$ cat src/rtl/pc_unit_if.sv
// pc_unit_if: control/status bundle between the decode/control side and the
// program-counter stage.
//   master modport : decode/control side (drives PCWre, pc_src, branch_taken,
//                    imm, rs1_data, halt_req; observes PC, state and counters)
//   slave modport  : pc_unit itself (the reverse directions)
interface pc_unit_if;
  logic        PCWre;
  logic [1:0]  pc_src;
  logic        branch_taken;
  logic [31:0] imm;
  logic [31:0] rs1_data;
  logic        halt_req;
  logic [31:0] curPC;
  logic [31:0] pc_plus4;
  logic        halted;
  logic        fault;
  logic [1:0]  fault_cause;
  logic [31:0] fault_pc;
  logic [31:0] cycle_cnt;
  logic [31:0] instret_cnt;

  modport master (
    output PCWre, pc_src, branch_taken, imm, rs1_data, halt_req,
    input  curPC, pc_plus4, halted, fault, fault_cause, fault_pc,
           cycle_cnt, instret_cnt
  );

  modport slave (
    input  PCWre, pc_src, branch_taken, imm, rs1_data, halt_req,
    output curPC, pc_plus4, halted, fault, fault_cause, fault_pc,
           cycle_cnt, instret_cnt
  );
endinterface

$ cat src/rtl/pc_unit.sv
// pc_unit: program-counter stage feeding instruction memory.
// Holds the PC, selects the next PC (PC+4, branch, JAL, JALR), checks the
// target for misalignment / out-of-range, and runs a RUN/HALT/FAULT state
// machine with run-cycle and retired-instruction counters.
// Ports:
//   CLK    : clock, rising edge
//   Reset  : synchronous active-low reset
//   bus    : pc_unit_if.slave (control inputs, PC/state/counter outputs)
// All outputs are registered except bus.pc_plus4 (curPC + 4).
module pc_unit #(
  parameter logic [31:0] RESET_PC   = 32'h0000_0000,
  parameter int          IMEM_WORDS = 128
) (
  input  logic       CLK,
  input  logic       Reset,
  pc_unit_if.slave   bus
);

  localparam logic [31:0] IMEM_LIMIT  = 32'(IMEM_WORDS * 4);

  localparam logic [1:0] SRC_SEQ  = 2'b00;
  localparam logic [1:0] SRC_BR   = 2'b01;
  localparam logic [1:0] SRC_JAL  = 2'b10;
  localparam logic [1:0] SRC_JALR = 2'b11;

  localparam logic [1:0] CAUSE_NONE  = 2'b00;
  localparam logic [1:0] CAUSE_ALIGN = 2'b01;
  localparam logic [1:0] CAUSE_RANGE = 2'b10;

  typedef enum logic [1:0] {
    ST_RUN   = 2'd0,
    ST_HALT  = 2'd1,
    ST_FAULT = 2'd2
  } state_e;

  // Classify a fetch target; misalignment wins over out-of-range.
  function automatic logic [1:0] target_cause(input logic [31:0] addr);
    logic [1:0] c;
    if (addr[1:0] != 2'b00) begin
      c = CAUSE_ALIGN;
    end else if (addr >= IMEM_LIMIT) begin
      c = CAUSE_RANGE;
    end else begin
      c = CAUSE_NONE;
    end
    return c;
  endfunction

  state_e      state_q, state_d;
  logic [31:0] pc_q, pc_d;
  logic [31:0] cycle_q, cycle_d;
  logic [31:0] instret_q, instret_d;
  logic [1:0]  fcause_q, fcause_d;
  logic [31:0] fpc_q, fpc_d;

  logic [31:0] seq_tgt_s;
  logic [31:0] rel_tgt_s;
  logic [31:0] jalr_tgt_s;
  logic [31:0] next_pc_s;
  logic [1:0]  next_cause_s;

  // Candidate targets and next-PC select.
  always_comb begin
    seq_tgt_s  = pc_q + 32'd4;
    rel_tgt_s  = pc_q + bus.imm;
    // JALR clears bit 0 only; bit 1 survives and is caught as misaligned.
    jalr_tgt_s = (bus.rs1_data + bus.imm) & 32'hFFFF_FFFE;
    next_pc_s  = seq_tgt_s;
    case (bus.pc_src)
      SRC_SEQ:  next_pc_s = seq_tgt_s;
      SRC_BR:   next_pc_s = bus.branch_taken ? rel_tgt_s : seq_tgt_s;
      SRC_JAL:  next_pc_s = rel_tgt_s;
      SRC_JALR: next_pc_s = jalr_tgt_s;
      default:  next_pc_s = seq_tgt_s;
    endcase
    next_cause_s = target_cause(next_pc_s);
  end

  // Next-state logic: stall > fault > halt > normal advance.
  always_comb begin
    state_d   = state_q;
    pc_d      = pc_q;
    cycle_d   = cycle_q;
    instret_d = instret_q;
    fcause_d  = fcause_q;
    fpc_d     = fpc_q;
    case (state_q)
      ST_RUN: begin
        cycle_d = cycle_q + 32'd1;
        if (!bus.PCWre) begin
          pc_d = pc_q;
        end else if (next_cause_s != CAUSE_NONE) begin
          // PC stays on the faulting instruction for debug.
          state_d  = ST_FAULT;
          fpc_d    = next_pc_s;
          fcause_d = next_cause_s;
        end else if (bus.halt_req) begin
          // The ECALL/EBREAK itself retires; PC stays on it.
          state_d   = ST_HALT;
          instret_d = instret_q + 32'd1;
        end else begin
          pc_d      = next_pc_s;
          instret_d = instret_q + 32'd1;
        end
      end
      ST_HALT: begin
        state_d = ST_HALT;
      end
      ST_FAULT: begin
        state_d = ST_FAULT;
      end
      default: begin
        state_d = ST_FAULT;
      end
    endcase
  end

  // State, PC, counters and fault capture registers.
  always_ff @(posedge CLK) begin
    if (!Reset) begin
      state_q   <= ST_RUN;
      pc_q      <= RESET_PC;
      cycle_q   <= 32'd0;
      instret_q <= 32'd0;
      fcause_q  <= CAUSE_NONE;
      fpc_q     <= 32'd0;
    end else begin
      state_q   <= state_d;
      pc_q      <= pc_d;
      cycle_q   <= cycle_d;
      instret_q <= instret_d;
      fcause_q  <= fcause_d;
      fpc_q     <= fpc_d;
    end
  end

  assign bus.curPC       = pc_q;
  assign bus.pc_plus4    = pc_q + 32'd4;
  assign bus.halted      = (state_q == ST_HALT);
  assign bus.fault       = (state_q == ST_FAULT);
  assign bus.fault_cause = fcause_q;
  assign bus.fault_pc    = fpc_q;
  assign bus.cycle_cnt   = cycle_q;
  assign bus.instret_cnt = instret_q;

endmodule

$ cat src/flat_wrapper.sv
// flat-port wrapper written by rule: the top's interface ports become plain ports
module pc_unit_flat 
#(
  parameter logic [31:0] RESET_PC   = 32'h0000_0000,
  parameter int          IMEM_WORDS = 128
)
  (CLK, Reset, bus_PCWre, bus_pc_src, bus_branch_taken, bus_imm, bus_rs1_data, bus_halt_req, bus_curPC, bus_pc_plus4, bus_halted, bus_fault, bus_fault_cause, bus_fault_pc, bus_cycle_cnt, bus_instret_cnt);
  pc_unit_if bus_i ();
  input  logic CLK;
  input  logic Reset;
  input wire logic [$bits(bus_i.PCWre)-1:0] bus_PCWre;
  input wire logic [$bits(bus_i.pc_src)-1:0] bus_pc_src;
  input wire logic [$bits(bus_i.branch_taken)-1:0] bus_branch_taken;
  input wire logic [$bits(bus_i.imm)-1:0] bus_imm;
  input wire logic [$bits(bus_i.rs1_data)-1:0] bus_rs1_data;
  input wire logic [$bits(bus_i.halt_req)-1:0] bus_halt_req;
  output wire logic [$bits(bus_i.curPC)-1:0] bus_curPC;
  output wire logic [$bits(bus_i.pc_plus4)-1:0] bus_pc_plus4;
  output wire logic [$bits(bus_i.halted)-1:0] bus_halted;
  output wire logic [$bits(bus_i.fault)-1:0] bus_fault;
  output wire logic [$bits(bus_i.fault_cause)-1:0] bus_fault_cause;
  output wire logic [$bits(bus_i.fault_pc)-1:0] bus_fault_pc;
  output wire logic [$bits(bus_i.cycle_cnt)-1:0] bus_cycle_cnt;
  output wire logic [$bits(bus_i.instret_cnt)-1:0] bus_instret_cnt;
  assign bus_i.PCWre = bus_PCWre;
  assign bus_i.pc_src = bus_pc_src;
  assign bus_i.branch_taken = bus_branch_taken;
  assign bus_i.imm = bus_imm;
  assign bus_i.rs1_data = bus_rs1_data;
  assign bus_i.halt_req = bus_halt_req;
  assign bus_curPC = bus_i.curPC;
  assign bus_pc_plus4 = bus_i.pc_plus4;
  assign bus_halted = bus_i.halted;
  assign bus_fault = bus_i.fault;
  assign bus_fault_cause = bus_i.fault_cause;
  assign bus_fault_pc = bus_i.fault_pc;
  assign bus_cycle_cnt = bus_i.cycle_cnt;
  assign bus_instret_cnt = bus_i.instret_cnt;
  pc_unit #(.RESET_PC(RESET_PC), .IMEM_WORDS(IMEM_WORDS)) u_core (.CLK(CLK), .Reset(Reset), .bus(bus_i));
endmodule
$ cat config.mk
export PLATFORM = ihp-sg13g2
export DESIGN_NAME = pc_unit_flat
export DESIGN_NICKNAME = d
export VERILOG_FILES = /design/src/rtl/pc_unit_if.sv /design/src/rtl/pc_unit.sv /design/src/flat_wrapper.sv
export SDC_FILE = /design/constraint.sdc
export NUM_CORES = 1
export LEC_CHECK = 0
export CAP_MARGIN = 20
export CORE_UTILIZATION = 55
export CTS_BUF_LIST = sg13g2_buf_4
export DETAILED_ROUTE_END_ITERATION = 6
export DONT_BUFFER_PORTS = 1
export GPL_TIMING_DRIVEN = 0
export PLACE_DENSITY = 0.71
export SYNTH_ARGS = -nofsm -noshare
export SYNTH_HDL_FRONTEND = slang
export SYNTH_SLANG_ARGS = --single-unit
$ cat constraint.sdc
create_clock -name CLK -period 9.04 [get_ports CLK]
set_clock_uncertainty 0.2 [all_clocks]
set_input_delay 0.452 -clock CLK [delete_from_list [all_inputs] [get_ports CLK]]
set_output_delay 0.452 -clock CLK [all_outputs]
set_load 0.05 [all_outputs]
Word-level counts from Yosys, hierarchy flattened
Index checks and enable logic that the tools add are counted.
Widths: inputs -> output; s select.
{"block": "classes", "eq_ne": 7, "n_bitwise": 2, "n_reduce_logical": 8, "n_lt_le_gt_ge": 1, "muxes": 8, "n_addsub": 5}
{"cell": "$pmux 32 s4", "n": 1}
{"cell": "$add 32x1->32 const B", "n": 2}
{"cell": "$add 32x32->32", "n": 2}
{"cell": "$add 32x3->32 const B", "n": 1}
{"cell": "$ge 32x10->1 const B", "n": 1}
{"cell": "$mux 32", "n": 1}
{"cell": "$mux 2", "n": 5}
{"cell": "$eq 2x2->1 const B", "n": 3}
{"cell": "$reduce_and 3->1", "n": 2}
{"cell": "$eq 2x1->1 const B", "n": 2}
{"cell": "$logic_not 2->1", "n": 2}
{"cell": "$pmux 2 s2", "n": 1}
{"cell": "$reduce_and 4->1", "n": 1}
{"cell": "$reduce_bool 2->1", "n": 2}
{"cell": "$ne 3x2->1 const B", "n": 1}
{"cell": "$ne 2x2->1 const B", "n": 1}
{"cell": "$not 1->1", "n": 2}
{"cell": "$reduce_and 2->1", "n": 1}
{"block": "word_totals", "register_bits": 132}

Longest topological paths before layout
Gate-level depths: netlist of the first run.
{"block": "depth", "word_depth": 10, "depth_mapped": 22, "depth_no_buf": 14}

Worst setup path after synthesis of the first run
Ideal clock, no wire load.
{"block": "synth_path", "path_kind": "register -> register", "startpoint": "reg u_core.pc_q[5], in the netlist u_core.bus.curPC[5]", "endpoint": "reg u_core.pc_q[4], in the netlist u_core.bus.curPC[4]", "path_slack_ns": 5.688, "required_time_ns": 8.718, "t_arrival_ns": 3.030, "n_path_buf": 6, "path_stages_with_launch": 20, "path_cell_list": "dfrbpq_1 > buf_4 > nand4_1 > buf_2 > nor4_2 > nand4_1 > buf_4 > nor4_2 > nand4_1 > xnor2_1 > a221oi_1 > nand4_1 > nor4_2 > nand4_1 > buf_4 > nand2b_1 > buf_2 > nor2_1 > buf_2 > mux2_1"}
{"block": "synth_via", "elab_chain_len": 9, "elab_cells_between_ends": 10, "cone_classes": "add/sub (2); order compare (1); mux (4); bitwise (1); reduce/logical (2)"}
{"element": "start: declaration", "line": "pc_unit.sv:50", "text": "logic [31:0] pc_q, pc_d;"}
{"element": "start signal: assignment", "line": "pc_unit.sv:129", "text": "pc_q <= pc_d;"}
{"element": "$add 32x3->32 (*)"}
{"element": "via bus_pc_plus4[31]", "line": "flat_wrapper.sv:18", "text": "output wire logic [$bits(bus_i.pc_plus4)-1:0] bus_pc_plus4;"}
{"element": "$mux 32", "line": "pc_unit.sv:71", "text": "SRC_BR: next_pc_s = bus.branch_taken ? rel_tgt_s : seq_tgt_s;"}
{"element": "$pmux 32 s4 (*)", "line": "pc_unit.sv:69", "text": "case (bus.pc_src)"}
{"element": "$ge 32x10->1 (*)", "line": "pc_unit.sv:41", "text": "end else if (addr >= IMEM_LIMIT) begin"}
{"element": "$mux 2 (*)", "line": "pc_unit.sv:41"}
{"element": "$mux 2 (*)", "line": "pc_unit.sv:39", "text": "if (addr[1:0] != 2'b00) begin"}
{"element": "$reduce_bool 2->1 (*)", "line": "pc_unit.sv:92", "text": "end else if (next_cause_s != CAUSE_NONE) begin"}
{"element": "$not 1->1 (no line) (*)"}
{"element": "$reduce_and 4->1 (no line) (*)"}
Mark *: on every way through the listed nets, which the timed path passes. The rest lies on a longest branch.
A chain may end at the register's enable or synchronous reset.

Worst setup path after layout of the first run
{"block": "layout_path", "startpoint": "reg u_core.pc_q[13], in the netlist u_core.bus.curPC[13]", "endpoint": "reg u_core.pc_q[1], in the netlist u_core.bus.curPC[1]"}
{"block": "layout_via", "elab_chain_len": 9, "elab_cells_between_ends": 10, "cone_classes": "add/sub (2); order compare (1); mux (4); bitwise (1); reduce/logical (2)"}
{"element": "$add 32x3->32 / $add 32x32->32 (equally long branches)", "line": "pc_unit.sv:64, pc_unit.sv:65"}
{"element": "$mux 32", "line": "pc_unit.sv:71"}
{"element": "$pmux 32 s4 (*)", "line": "pc_unit.sv:69"}
{"element": "$ge 32x10->1 (*)", "line": "pc_unit.sv:41"}
{"element": "$mux 2 (*)", "line": "pc_unit.sv:41"}
{"element": "$mux 2 (*)", "line": "pc_unit.sv:39"}
{"element": "$reduce_bool 2->1 (*)", "line": "pc_unit.sv:92"}
{"element": "$not 1->1 (no line) (*)"}
{"element": "$reduce_and 4->1 (no line) (*)"}
Every way passes the cells marked *; elsewhere a longest branch is shown, timed or not.

==> results.txt, run 1 <==
----------------------------------------------------
[Status]
  Outcome ... finished with violations
  Violated checks ... fanout limit

[Yosys]
  Share of Yosys cell area claimed by the top area cell type ... 28.8%
  Mean area per synthesized cell ... 12.8 um2
  Largest family of logic cells by synthesized area ... simple AND/OR/NAND/NOR gates
  Number of different library cells in the post-synthesis netlist ... 34
  Number of storage elements in the synthesis netlist ... 132
  Post-synthesis mux area share ... 2.59%
  Top cells by instance count after synthesis ... nor2_1 (180), buf_1 (151), nand2_1 (141), dfrbpq_1 (132), a21oi_1 (118)
  Cell count after synthesis ... 1748
  Cell type with the highest aggregate area in the netlist ... dfrbpq_1
  Area of the mapped netlist ... 22400 um2
  Fraction of the mapped netlist area in compound gates ... 16.1%
  Synth Warn # ... 1
  Parity-gate share of the synthesized area counting xor and xnor cells ... 10.9%
  Simple-gate share of the synthesized area ... 31.0%
  Ranking of synthesized cells by area ... dfrbpq_1 (29%), xnor2_1 (7.3%), nor2_1 (5.8%), buf_1 (4.9%), a21oi_1 (4.8%)
  Top FF cell, synth ... dfrbpq_1
  Most common cell in the synthesized netlist ... nor2_1
  Register area share after synthesis ... 28.8%

[Timing]
  Peak clock frequency supported by timing ... 0.204 GHz
  Final hold viol count ... 0
  Pins over their fanout limit ... 1
  Final setup TNS ... 0 ns
  Worst-Margin Slew ... 0.649 ns
  Final Max Slew Viols ... 0
  Minimum clock period ... 4.91 ns
  Post-Route Hold Slack ... 0.0557 ns
  Ratio of final minimum period to clock period ... 54.3%
  Setup repair after global routing missed its margin ... false
  Setup-failing EPs final ... 0
  Tightest slew margin relative to the limit ... 74.1%
  Least setup slack across all paths after layout ... 4.13 ns

[Placement]
  Post-DP HPWL ... 50300 um
  GP Congestion ... 0.544
  Post-Place Cells ... 1966
  Total of buffers placed on input and output ports ... 0
  Pre-CTS WS ... 4.25 ns

[Routing]
  Routed len/inst ... 29.9 um
  Metal3 wire length ... 26400 um
  DR top layer ... Metal5
  Detailed Route WL ... 60300 um
  Total DRC errors in the routed layout ... 0
  Average via count per standard cell ... 6.43
  Via Count ... 12974
  Wire length the detailed router placed on Metal2 ... 29000 um
  First-iteration detailed-routing DRC count ... 1008
  First-pass DRT Iterations ... 5
  Post-detailed-route count of antenna-violating nets ... 0
  Metal4 routed WL ... 4770 um

[Worst setup path]
  FF-to-FF setup slack ... 4.13 ns
  CP startpoint kind ... register
  FF-to-FF Start ... u_core.bus.curPC[13]
  Crit path max fanout ... 8
  Capturing point of the worst reg2reg path ... u_core.bus.curPC[1]
  Arrival time at the worst endpoint ... 4.97 ns
  Critical Path Source ... u_core.bus.curPC[13]
  Critical Path Sink Type ... register
  Critical Path End ... u_core.bus.curPC[1]
  Category of the critical setup timing path ... reg -> reg
  Count of cells along the worst register-to-register path ... 23
  Data required time of the worst path ... 9.10 ns

[CTS]
  Total number of H-tree levels ... 5
  Post-cts hold buffer count ... 0
  Bufs on Longest Clock Path ... 3
  CTS root buffer ... buf_4
  Number of buffers created by CTS ... 49
  CTS tree ... done
  Post-CTS Resized ... 0
  Clock latency on the worst-skew pair ... 0.39 ns
  Post-CTS Setup Inserts ... 0
  Clock transition at path regs ... 0.05 ns
  Clock sink total ... 132

[Final layout]
  Area growth from synthesis to layout ... 10.3%
  Diodes inserted ... 0
  Final cell utilization of the core ... 61.3%
  Non-Filler Instances ... 2019
  Net count, final ... 2088
  Fraction of final layout cells with drive strength greater than 1 ... 6.98%

[Die]
  Die height ... 237 um
  Inserted tap cell count ... 0
  Die area ... 56100 um2
  Initial Utilization ... 55.5%
  Area of the core ... 40400 um2
  Ports placed on the boundary ... 235
  Cell row count ... 53
  Horizontal die dimension ... 237 um

[Global routing]
  Number of antenna violations at the first check in global routing ... 0
  Total GRT Usage ... 13.9%
  Global-route wire length before repair ... 88800 um
  Maximum number of pins on one net before global-route repair ... 17
  Total congestion overflow ... 0
  Number of global-route vias before repair ... 12408

[Job]
  # Max-Cap Violations ... 0

[Pwr]
  Worst IR drop on VDD ... 1580 uV
  Static leakage ... 1.05 uW
  Total power density per cell area ... 57.1 nW/um2

[Min path]
  Worst hold path startpoint ... bus_halt_req
  Worst min-delay path class ... in -> reg

----------------------------------------------------
[logic make-up (layout without fill, tap and decap cells)]
logic type / after synthesis / count (layout)
other: 1 / 132
xor gates and xnor gates: 169 / 169
and+or+nand+nor: 769 / 769
AOI/OAI and AO/OA: 349 / 349
DFF: 132 / 132
buffers and inverters: 296 / 436
muxes: 32 / 32
[cell usage in the layout (no fill, tap or decap), types with 25 or more instances in the layout]
| master | instances |
|---|---|
| nand3_1 | 69 |
| nand2_1 | 141 |
| mux2_1 | 32 |
| nor3_1 | 74 |
| a22oi_1 | 50 |
| o21ai_1 | 99 |
| a21o_1 | 48 |
| or2_1 | 43 |
| and2_1 | 69 |
| buf_4 | 67 |
| xor2_1 | 56 |
| nand4_1 | 33 |
| or3_1 | 26 |
| xnor2_1 | 113 |
| buf_1 | 238 |
| nor2_1 | 180 |
| a221oi_1 | 33 |
| inv_1 | 68 |
| buf_2 | 57 |
| dfrbpq_1 | 132 |
| nor4_1 | 31 |
| nand2b_1 | 25 |
| tiehi | 132 |
| a21oi_1 | 118 |
[worst min-delay path by stage]
stage / endpoint / slack [ns] / cells after the start
floorplan: u_core.state_q[0] / 0.11 / 2
global placement: u_core.state_q[0] / 0.13 / 2
detailed placement: u_core.state_q[0] / 0.13 / 2
CTS: u_core.state_q[0] / 0.03 / 4
global route: u_core.state_q[0] / 0.01 / 4
finish: u_core.state_q[0] / 0.06 / 4
[final cells by class]
type | count | area, um2
flip-flops and latches | 132 | 6470
tie cells | 132 | 958
clock buffers | 49 | 711
inverters | 64 | 348
plain buffers | 232 | 2020
multi-input cells | 1319 | 13600
repair buffers | 87 | 631
clock inverters | 4 | 21.8
fillers | 2337 | 15600
[per-stage QoR]
stage               area, um2  power (uW)
floorplan               23400         984
global placement        23400        1030
detailed placement      24000        1040
CTS                     24700        1410
global route            24700        1470
finish                  24700        1410
[flip-flops by register name, summed over array words and instances (netlist names)]
name                    cells
u_core.state_q              2
u_core.bus.fault_cause      2
u_core.bus.fault_pc        32
u_core.bus.instret_cnt     32
u_core.bus.cycle_cnt       32
u_core.bus.curPC           32
[where the power goes]
group / switching (uW) / internal [uW]
sequential: 23.6 / 802
combinational: 135 / 79.2
clock: 174 / 199
[per-layer routing]
metal	GRT usage, %	up-vias
Metal5	0	-
Metal4	1.22	12
Metal3	21.7	554
Metal2	33.8	5987
Metal1	-	6421
[worst max-delay path: stages (launching register included)]
cell	delay, ns
dfrbpq_1	0.35
buf_8	0.15
buf_1	0.17
xnor2_1	0.26
nor4_1	0.49
nand4_1	0.19
a21oi_1	0.14
nor4_1	0.12
buf_4	0.11
buf_1	0.18
o21ai_1	0.27
a21oi_1	0.16
and3_1	0.12
nor4_1	0.25
and3_1	0.20
nand4_1	0.13
buf_4	0.13
buf_8	0.08
buf_1	0.16
nor3_2	0.27
nor2_2	0.15
buf_8	0.12
buf_1	0.24
and2_1	0.14
No activity file was read; power rests on OpenSTA's default activity.
==> inputs of run 2 (changes only) <==
- clock period: 9.04 -> 4.8 ns (I/O delays scaled with it)
==> results.txt, run 2 (synthesis gave the netlist of run 1 again) <==
----------------------------------------------------
[Timing]
  Tightest slew margin relative to the limit ... 75.1% (was 74.1%)
  Setup repair after global routing missed its margin ... false (unchanged)
  Final setup TNS ... 0 ns (unchanged)
  Pins over their fanout limit ... 1 (unchanged)
  Worst-Margin Slew ... 0.625 ns (was 0.649 ns)
  Peak clock frequency supported by timing ... 0.225 GHz (was 0.204 GHz)
  Ratio of final minimum period to clock period ... 92.7% (was 54.3%)
  Final Max Slew Viols ... 0 (unchanged)
  Setup-failing EPs final ... 0 (unchanged)
  Post-Route Hold Slack ... 0.0566 ns (was 0.0557 ns)
  Minimum clock period ... 4.45 ns (was 4.91 ns)
  Final hold viol count ... 0 (unchanged)

[Die]
  Die area ... 56100 um2 (unchanged)
  Cell row count ... 53 (unchanged)
  Inserted tap cell count ... 0 (unchanged)
  Area of the core ... 40400 um2 (unchanged)
  Ports placed on the boundary ... 235 (unchanged)
  Initial Utilization ... 55.5% (unchanged)
  Die height ... 237 um (unchanged)
  Horizontal die dimension ... 237 um (unchanged)

[Worst setup path]
  CP startpoint kind ... register (unchanged)
  Critical Path Source ... u_core.bus.curPC[4] (was u_core.bus.curPC[13])
  Category of the critical setup timing path ... reg -> reg (unchanged)
  Data required time of the worst path ... 4.85 ns (was 9.10 ns)
  Crit path max fanout ... 8 (unchanged)
  FF-to-FF Start ... u_core.bus.curPC[4] (was u_core.bus.curPC[13])
  Critical Path Sink Type ... register (unchanged)
  Arrival time at the worst endpoint ... 4.50 ns (was 4.97 ns)

[CTS]
  CTS root buffer ... buf_4 (unchanged)
  Bufs on Longest Clock Path ... 3 (unchanged)
  Clock sink total ... 132 (unchanged)
  CTS tree ... done (unchanged)
  Number of buffers created by CTS ... 49 (unchanged)
  Total number of H-tree levels ... 5 (unchanged)
  Clock latency on the worst-skew pair ... 0.39 ns (about the same)
  Clock transition at path regs ... 0.04 ns (was 0.05 ns)

[Final layout]
  Fraction of final layout cells with drive strength greater than 1 ... 7.53% (was 6.98%)
  Final cell utilization of the core ... 61.8% (was 61.3%)
  Most used cells in the layout excluding fill and tap cells ... buf_1 (242), nor2_1 (180), nand2_1 (141), tiehi (132), dfrbpq_1 (128) (was buf_1 (238), nor2_1 (180), nand2_1 (141), dfrbpq_1 (132), tiehi (132))
  Area growth from synthesis to layout ... 11.2% (was 10.3%)
  Most common library cell in the layout ignoring fill and taps ... buf_1 (unchanged)
  Net count, final ... 2100 (was 2088)
  Count of filler cells inserted in the layout ... 2326 (was 2337)
  Diodes inserted ... 0 (unchanged)

[Pwr]
  Switching Share ... 23.6% (was 23.5%)
  Combinational group share of total power ... 15.3% (was 15.2%)
  Worst IR drop on VDD ... 3060 uV (was 1580 uV)
  Total power density per cell area ... 107 nW/um2 (was 57.1 nW/um2)
  Static leakage ... 1.04 uW (was 1.05 uW)
  Clk pwr share ... 26.4% (was 26.5%)
  Internal power of the cells ... 2040 uW (was 1080 uW)
  Switching power of the nets ... 630 uW (was 333 uW)
  Proportion of power drawn by flip-flops and latches ... 58.3% (was 58.4%)

[Placement]
  GP Congestion ... 0.544 (unchanged)
  Post-DP HPWL ... 50300 um (unchanged)
  Total of buffers placed on input and output ports ... 0 (unchanged)

[Routing]
  First-iteration detailed-routing DRC count ... 942 (was 1008)
  Total DRC errors in the routed layout ... 0 (unchanged)
  Average via count per standard cell ... 6.43 (about the same)
  Routed len/inst ... 29.8 um (was 29.9 um)
  Post-detailed-route count of antenna-violating nets ... 0 (unchanged)
  Via Count ... 13058 (was 12974)
  First-pass DRT Iterations ... 5 (unchanged)
  Detailed Route WL ... 60600 um (was 60300 um)

[Status]
  Outcome ... finished with violations (unchanged)
  Violated checks ... fanout limit (unchanged)

[Global routing]
  Maximum number of pins on one net before global-route repair ... 17 (unchanged)
  Total congestion overflow ... 0 (unchanged)
  Number of global-route vias before repair ... 12414 (was 12408)
  Global-route wire length before repair ... 89000 um (was 88800 um)
  Total GRT Usage ... 13.9% (about the same)
  Number of antenna violations at the first check in global routing ... 0 (unchanged)

[Min path]
  Worst min-delay path class ... in -> reg (unchanged)
  Worst hold path startpoint ... bus_pc_src[0] (was bus_halt_req)

[Job]
  # Max-Cap Violations ... 0 (unchanged)

----------------------------------------------------
-- run 2: worst max-delay path, cell delays in order, from the launching register on --
cell and delay, ns:
dfrbpq_2 0.27, buf_4 0.13, buf_1 0.16, nand4_1 0.15, buf_2 0.14, nor4_2 0.24, nand4_1 0.20, buf_4 0.15
nor2_1 0.12, and3_1 0.15, buf_1 0.10, and3_1 0.14, xnor2_1 0.45, a21oi_1 0.16, o21ai_1 0.10, nor4_2 0.09
nand4_1 0.06, buf_4 0.11, buf_8 0.08, buf_1 0.18, buf_2 0.15, buf_2 0.15, buf_2 0.12, buf_1 0.20
nand3_1 0.20, a21oi_1 0.11
-- run 2: cell type report --
cell class	instances	area, um2	area share (%)
inverters	64	348	1.40
clock inverters	4	21.8	0.0873
multi-input cells	1319	13600	54.7
flip-flops and latches	132	6470	26.0
plain buffers	232	2020	8.08
tie cells	132	958	3.84
repair buffers	99	777	3.11
clock buffers	49	711	2.85
-- run 2: what timing repair did --
| action | in CTS | in global routing |
|---|---|---|
| setup endpoints to repair | 3 | 47 |
| hold buffers | 4 | 0 |
| endpoints found under the hold margin | 14 | 0 |
| pin swaps | 2 | 6 |
| resized for setup | 3 | 6 |
| setup buffers | 0 | 8 |
-- run 2: per-layer routing --
metal,up-vias,global-route usage (%),wire length (um)
Metal4,9,1.22,4480
Metal2,6050,33.8,29500
Metal5,-,0,48
Metal1,6447,-,-
Metal3,552,21.7,26500
-- run 2: power by group through the flow --
stage	registers, uW	logic [uW]	clock network (uW)
floorplan	1560	289	0
global placement	1570	373	0
detailed placement	1570	394	0
CTS	1560	398	705
global route	1550	448	763
finish	1550	408	705
-- run 2: worst paths after layout --
| check | to | slack [ns] | cells after the start |
|---|---|---|---|
| setup reg to reg | u_core.bus.fault_pc[22] | 0.35 | 25 |
| hold reg to reg | u_core.state_q[0] | 0.15 | 2 |
| hold / removal | u_core.bus.fault_pc[0] | 0.06 | 5 |
| setup / recovery | u_core.bus.fault_pc[22] | 0.35 | 25 |
-- run 2: through the flow --
stage,area (um2),setup WS (ns),instances,total power [uW]
after global routing,24900,0.0783,2031,2770
after floorplan,23400,1.45,1879,1850
after global placement,23400,0.629,1879,1950
after detailed placement,24000,0.00666,1966,1970
final,24900,0.350,2031,2670
after CTS,24800,0.0142,2023,2660
==> inputs of run 3 (changes only) <==
- ABC_AREA: not set -> 1
- PLACE_DENSITY: 0.71 -> 0.72
- REMOVE_ABC_BUFFERS: not set -> 1
==> results.txt, run 3 <==
----------------------------------------------------
[Timing]
  Tightest slew margin relative to the limit ... 77.1% (was 75.1%)
  Peak clock frequency supported by timing ... 0.218 GHz (was 0.225 GHz)
  Pins over their fanout limit ... 1 (unchanged)
  Setup repair after global routing missed its margin ... true (was false)
  Minimum clock period ... 4.60 ns (was 4.45 ns)
  Ratio of final minimum period to clock period ... 95.8% (was 92.7%)
  Final Max Slew Viols ... 0 (unchanged)
  Final hold viol count ... 0 (unchanged)
  Worst-Margin Slew ... 0.573 ns (was 0.625 ns)
  Setup-failing EPs final ... 0 (unchanged)
  Post-Route Hold Slack ... 0.0652 ns (was 0.0566 ns)

[CTS]
  CTS root buffer ... buf_4 (unchanged)
  Number of buffers created by CTS ... 49 (unchanged)
  Clock sink total ... 132 (unchanged)
  CTS tree ... done (unchanged)
  Clock latency on the worst-skew pair ... 0.39 ns (about the same)
  Bufs on Longest Clock Path ... 3 (unchanged)
  Total number of H-tree levels ... 5 (unchanged)
  Clock transition at path regs ... 0.04 ns (about the same)

[Worst setup path]
  Critical Path Sink Type ... register (unchanged)
  Category of the critical setup timing path ... reg -> reg (unchanged)
  Data required time of the worst path ... 4.86 ns (was 4.85 ns)
  Delay of the slowest critical-path stage ... 0.33 ns (was 0.45 ns)
  Arrival time at the worst endpoint ... 4.65 ns (was 4.50 ns)
  CP startpoint kind ... register (unchanged)
  Slowest cell on crit path ... a221oi_1 (was xnor2_1)
  Crit path max fanout ... 6 (was 8)
  Crit-path most repeated cell ... nor2_2

[Final layout]
  Net count, final ... 1823 (was 2100)
  Fraction of final layout cells with drive strength greater than 1 ... 12.6% (was 7.53%)
  FF/Latch Area ... 6480 um2 (was 6470 um2)
  Area growth from synthesis to layout ... 14.1% (was 11.2%)
  Final cell utilization of the core ... 64.0% (was 61.8%)
  Diodes inserted ... 0 (unchanged)
  Most used cells in the layout excluding fill and tap cells ... nand2_1 (328), nor2_1 (208), inv_1 (200), tiehi (132), dfrbpq_1 (126) (was buf_1 (242), nor2_1 (180), nand2_1 (141), tiehi (132), dfrbpq_1 (128))
  Count of filler cells inserted in the layout ... 1762 (was 2326)
  Most common library cell in the layout ignoring fill and taps ... nand2_1 (was buf_1)
  Multi-input combinational cell area ... 9710 um2 (was 13600 um2)

[Global routing]
  Number of antenna violations at the first check in global routing ... 0 (unchanged)
  Total congestion overflow ... 0 (unchanged)
  Total GRT Usage ... 12.0% (was 13.9%)
  Global-route wire length before repair ... 63700 um (was 89000 um)
  Number of global-route vias before repair ... 9450 (was 12414)
  Maximum number of pins on one net before global-route repair ... 38 (was 17)

[Yosys]
  Cell type with the highest aggregate area in the netlist ... dfrbpq_1 (unchanged)
  Cell count after synthesis ... 1512 (was 1748)
  Number of different library cells in the post-synthesis netlist ... 35 (was 34)
  Most common cell in the synthesized netlist ... nand2_1 (was nor2_1)
  Top cells by instance count after synthesis ... nand2_1 (336), nor2_1 (219), inv_1 (199), dfrbpq_1 (132), a21oi_1 (113) (was nor2_1 (180), buf_1 (151), nand2_1 (141), dfrbpq_1 (132), a21oi_1 (118))
  Register area share after synthesis ... 36.0% (was 28.8%)
  Share of Yosys cell area claimed by the top area cell type ... 36.0% (was 28.8%)
  Synth Warn # ... 1 (unchanged)
  Top FF cell, synth ... dfrbpq_1 (unchanged)
  Area of the mapped netlist ... 18000 um2 (was 22400 um2)
  Ranking of synthesized cells by area ... dfrbpq_1 (36%), nand2_1 (14%), nor2_1 (8.8%), inv_1 (6.0%), a21oi_1 (5.7%) (was dfrbpq_1 (29%), xnor2_1 (7.3%), nor2_1 (5.8%), buf_1 (4.9%), a21oi_1 (4.8%))
  Mean area per synthesized cell ... 11.9 um2 (was 12.8 um2)
  Number of storage elements in the synthesis netlist ... 132 (unchanged)

[Routing]
  Routed len/inst ... 24.6 um (was 29.8 um)
  Via Count ... 9774 (was 13058)
  Metal4 routed WL ... 2010 um (was 4480 um)
  Detailed Route WL ... 43100 um (was 60600 um)
  Post-detailed-route count of antenna-violating nets ... 0 (unchanged)
  First-pass DRT Iterations ... 7 (was 5)
  Wire length the detailed router placed on Metal2 ... 22300 um (was 29500 um)
  Average via count per standard cell ... 5.57 (was 6.43)
  Metal3 wire length ... 18800 um (was 26500 um)
  First-iteration detailed-routing DRC count ... 664 (was 942)
  Total DRC errors in the routed layout ... 0 (unchanged)

[Placement]
  Total of buffers placed on input and output ports ... 0 (unchanged)
  GP Congestion ... 0.530 (was 0.544)
  Post-DP HPWL ... 34400 um (was 50300 um)

[Pwr]
  Worst IR drop on VDD ... 2180 uV (was 3060 uV)
  Total power density per cell area ... 121 nW/um2 (was 107 nW/um2)
  Static leakage ... 0.808 uW (was 1.04 uW)

[Die]
  Initial Utilization ... 56.1% (was 55.5%)
  Die area ... 46600 um2 (was 56100 um2)
  Cell row count ... 47 (was 53)
  Horizontal die dimension ... 216 um (was 237 um)
  Die height ... 216 um (was 237 um)
  Ports placed on the boundary ... 235 (unchanged)
  Inserted tap cell count ... 0 (unchanged)
  Area of the core ... 32100 um2 (was 40400 um2)

[Status]
  Violated checks ... fanout limit (unchanged)
  Outcome ... finished with violations (unchanged)

[Min path]
  Worst min-delay path class ... in -> reg (unchanged)

[Job]
  # Max-Cap Violations ... 0 (unchanged)

----------------------------------------------------
[run 3: changes by cell type after synthesis, moves of 44 or more]
cell | before | now
buf_2 | 57 | 2
and2_1 | 69 | 11
a22oi_1 | 50 | 3
xor2_1 | 56 | 11
inv_1 | 64 | 199
nand2_1 | 141 | 336
o21ai_1 | 99 | 33
xnor2_1 | 113 | 40
buf_1 | 151 | 18
a21o_1 | 48 | 4
[run 3: area by class of cell]
cell class	instances	share of cell area, %
multi-input cells	1099	47.3
flip-flops and latches	132	31.6
inverters	237	6.79
repair buffers	101	6.06
tie cells	132	4.67
clock buffers	49	3.47
clock inverters	4	0.106
[run 3: repair_timing]
item,in CTS,in global routing
hold buffers,4,1
pin swaps,6,30
setup buffers,5,33
hold endpoints to repair,39,2
resized for setup,19,94
setup endpoints to repair,94,96
[run 3: layer usage]
| layer | share of wire (%) | track usage (%) | up-vias |
|---|---|---|---|
| Metal1 | - | - | 5181 |
| Metal2 | 52 | 30.0 | 4311 |
| Metal3 | 44 | 18.9 | 280 |
| Metal4 | 4.7 | 0.275 | 2 |
| Metal5 | 0.0093 | 0 | - |
[run 3: path summary, 6_finish.rpt]
kind / slack (ns) / start / end / cells past startpoint
hold reg to reg: 0.23 / u_core.state_q[1] / u_core.bus.cycle_cnt[0] / 3
hold / removal: 0.07 / bus_branch_taken / u_core.bus.fault_pc[22] / 7
setup / recovery: 0.20 / u_core.bus.curPC[2] / u_core.bus.curPC[8] / 45
setup reg to reg: 0.20 / u_core.bus.curPC[2] / u_core.bus.curPC[8] / 45
[run 3: stage by stage]
step           total power (uW)  cells  setup slack, ns  cell area (um2)  setup TNS, ns
6_report                   2490   1754            0.204            20500              0
5_1_grt                    2590   1754           -0.125            20500          -7.25
4_1_cts                    2480   1715          0.00556            19600              0
3_5_place_dp               1790   1653           -0.750            18700         -29.89
3_3_place_gp               1780   1600            -2.09            18400        -140.27
2_1_floorplan              1730   1600           -0.277            18400          -7.29
[run 3: kinds of logic after synthesis]
family                 Yosys count  share of synthesized area [%]
AO/OA/AOI/OAI                  164                           8.72
flip-flops                     132                           36.0
XOR/XNOR                        51                           4.12
buffers and inverters          280                           10.8
AND/OR/NAND/NOR                884                           40.4
other                            1                         0.0404
[run 3: worst max-delay path: cells and delay by family (launching register included)]
| kind | cells | cell delay [ns] |
|---|---|---|
| compound gates | 1 | 0.33 |
| xor+xnor | 1 | 0.31 |
| buf+inv | 19 | 1.22 |
| flops | 1 | 0.32 |
| simple gates | 24 | 2.12 |
[run 3: power breakdown]
part	internal, uW	total (uW)	switching (uW)
logic	88.0	248	159
clock network	375	690	315
registers	1510	1550	43.5
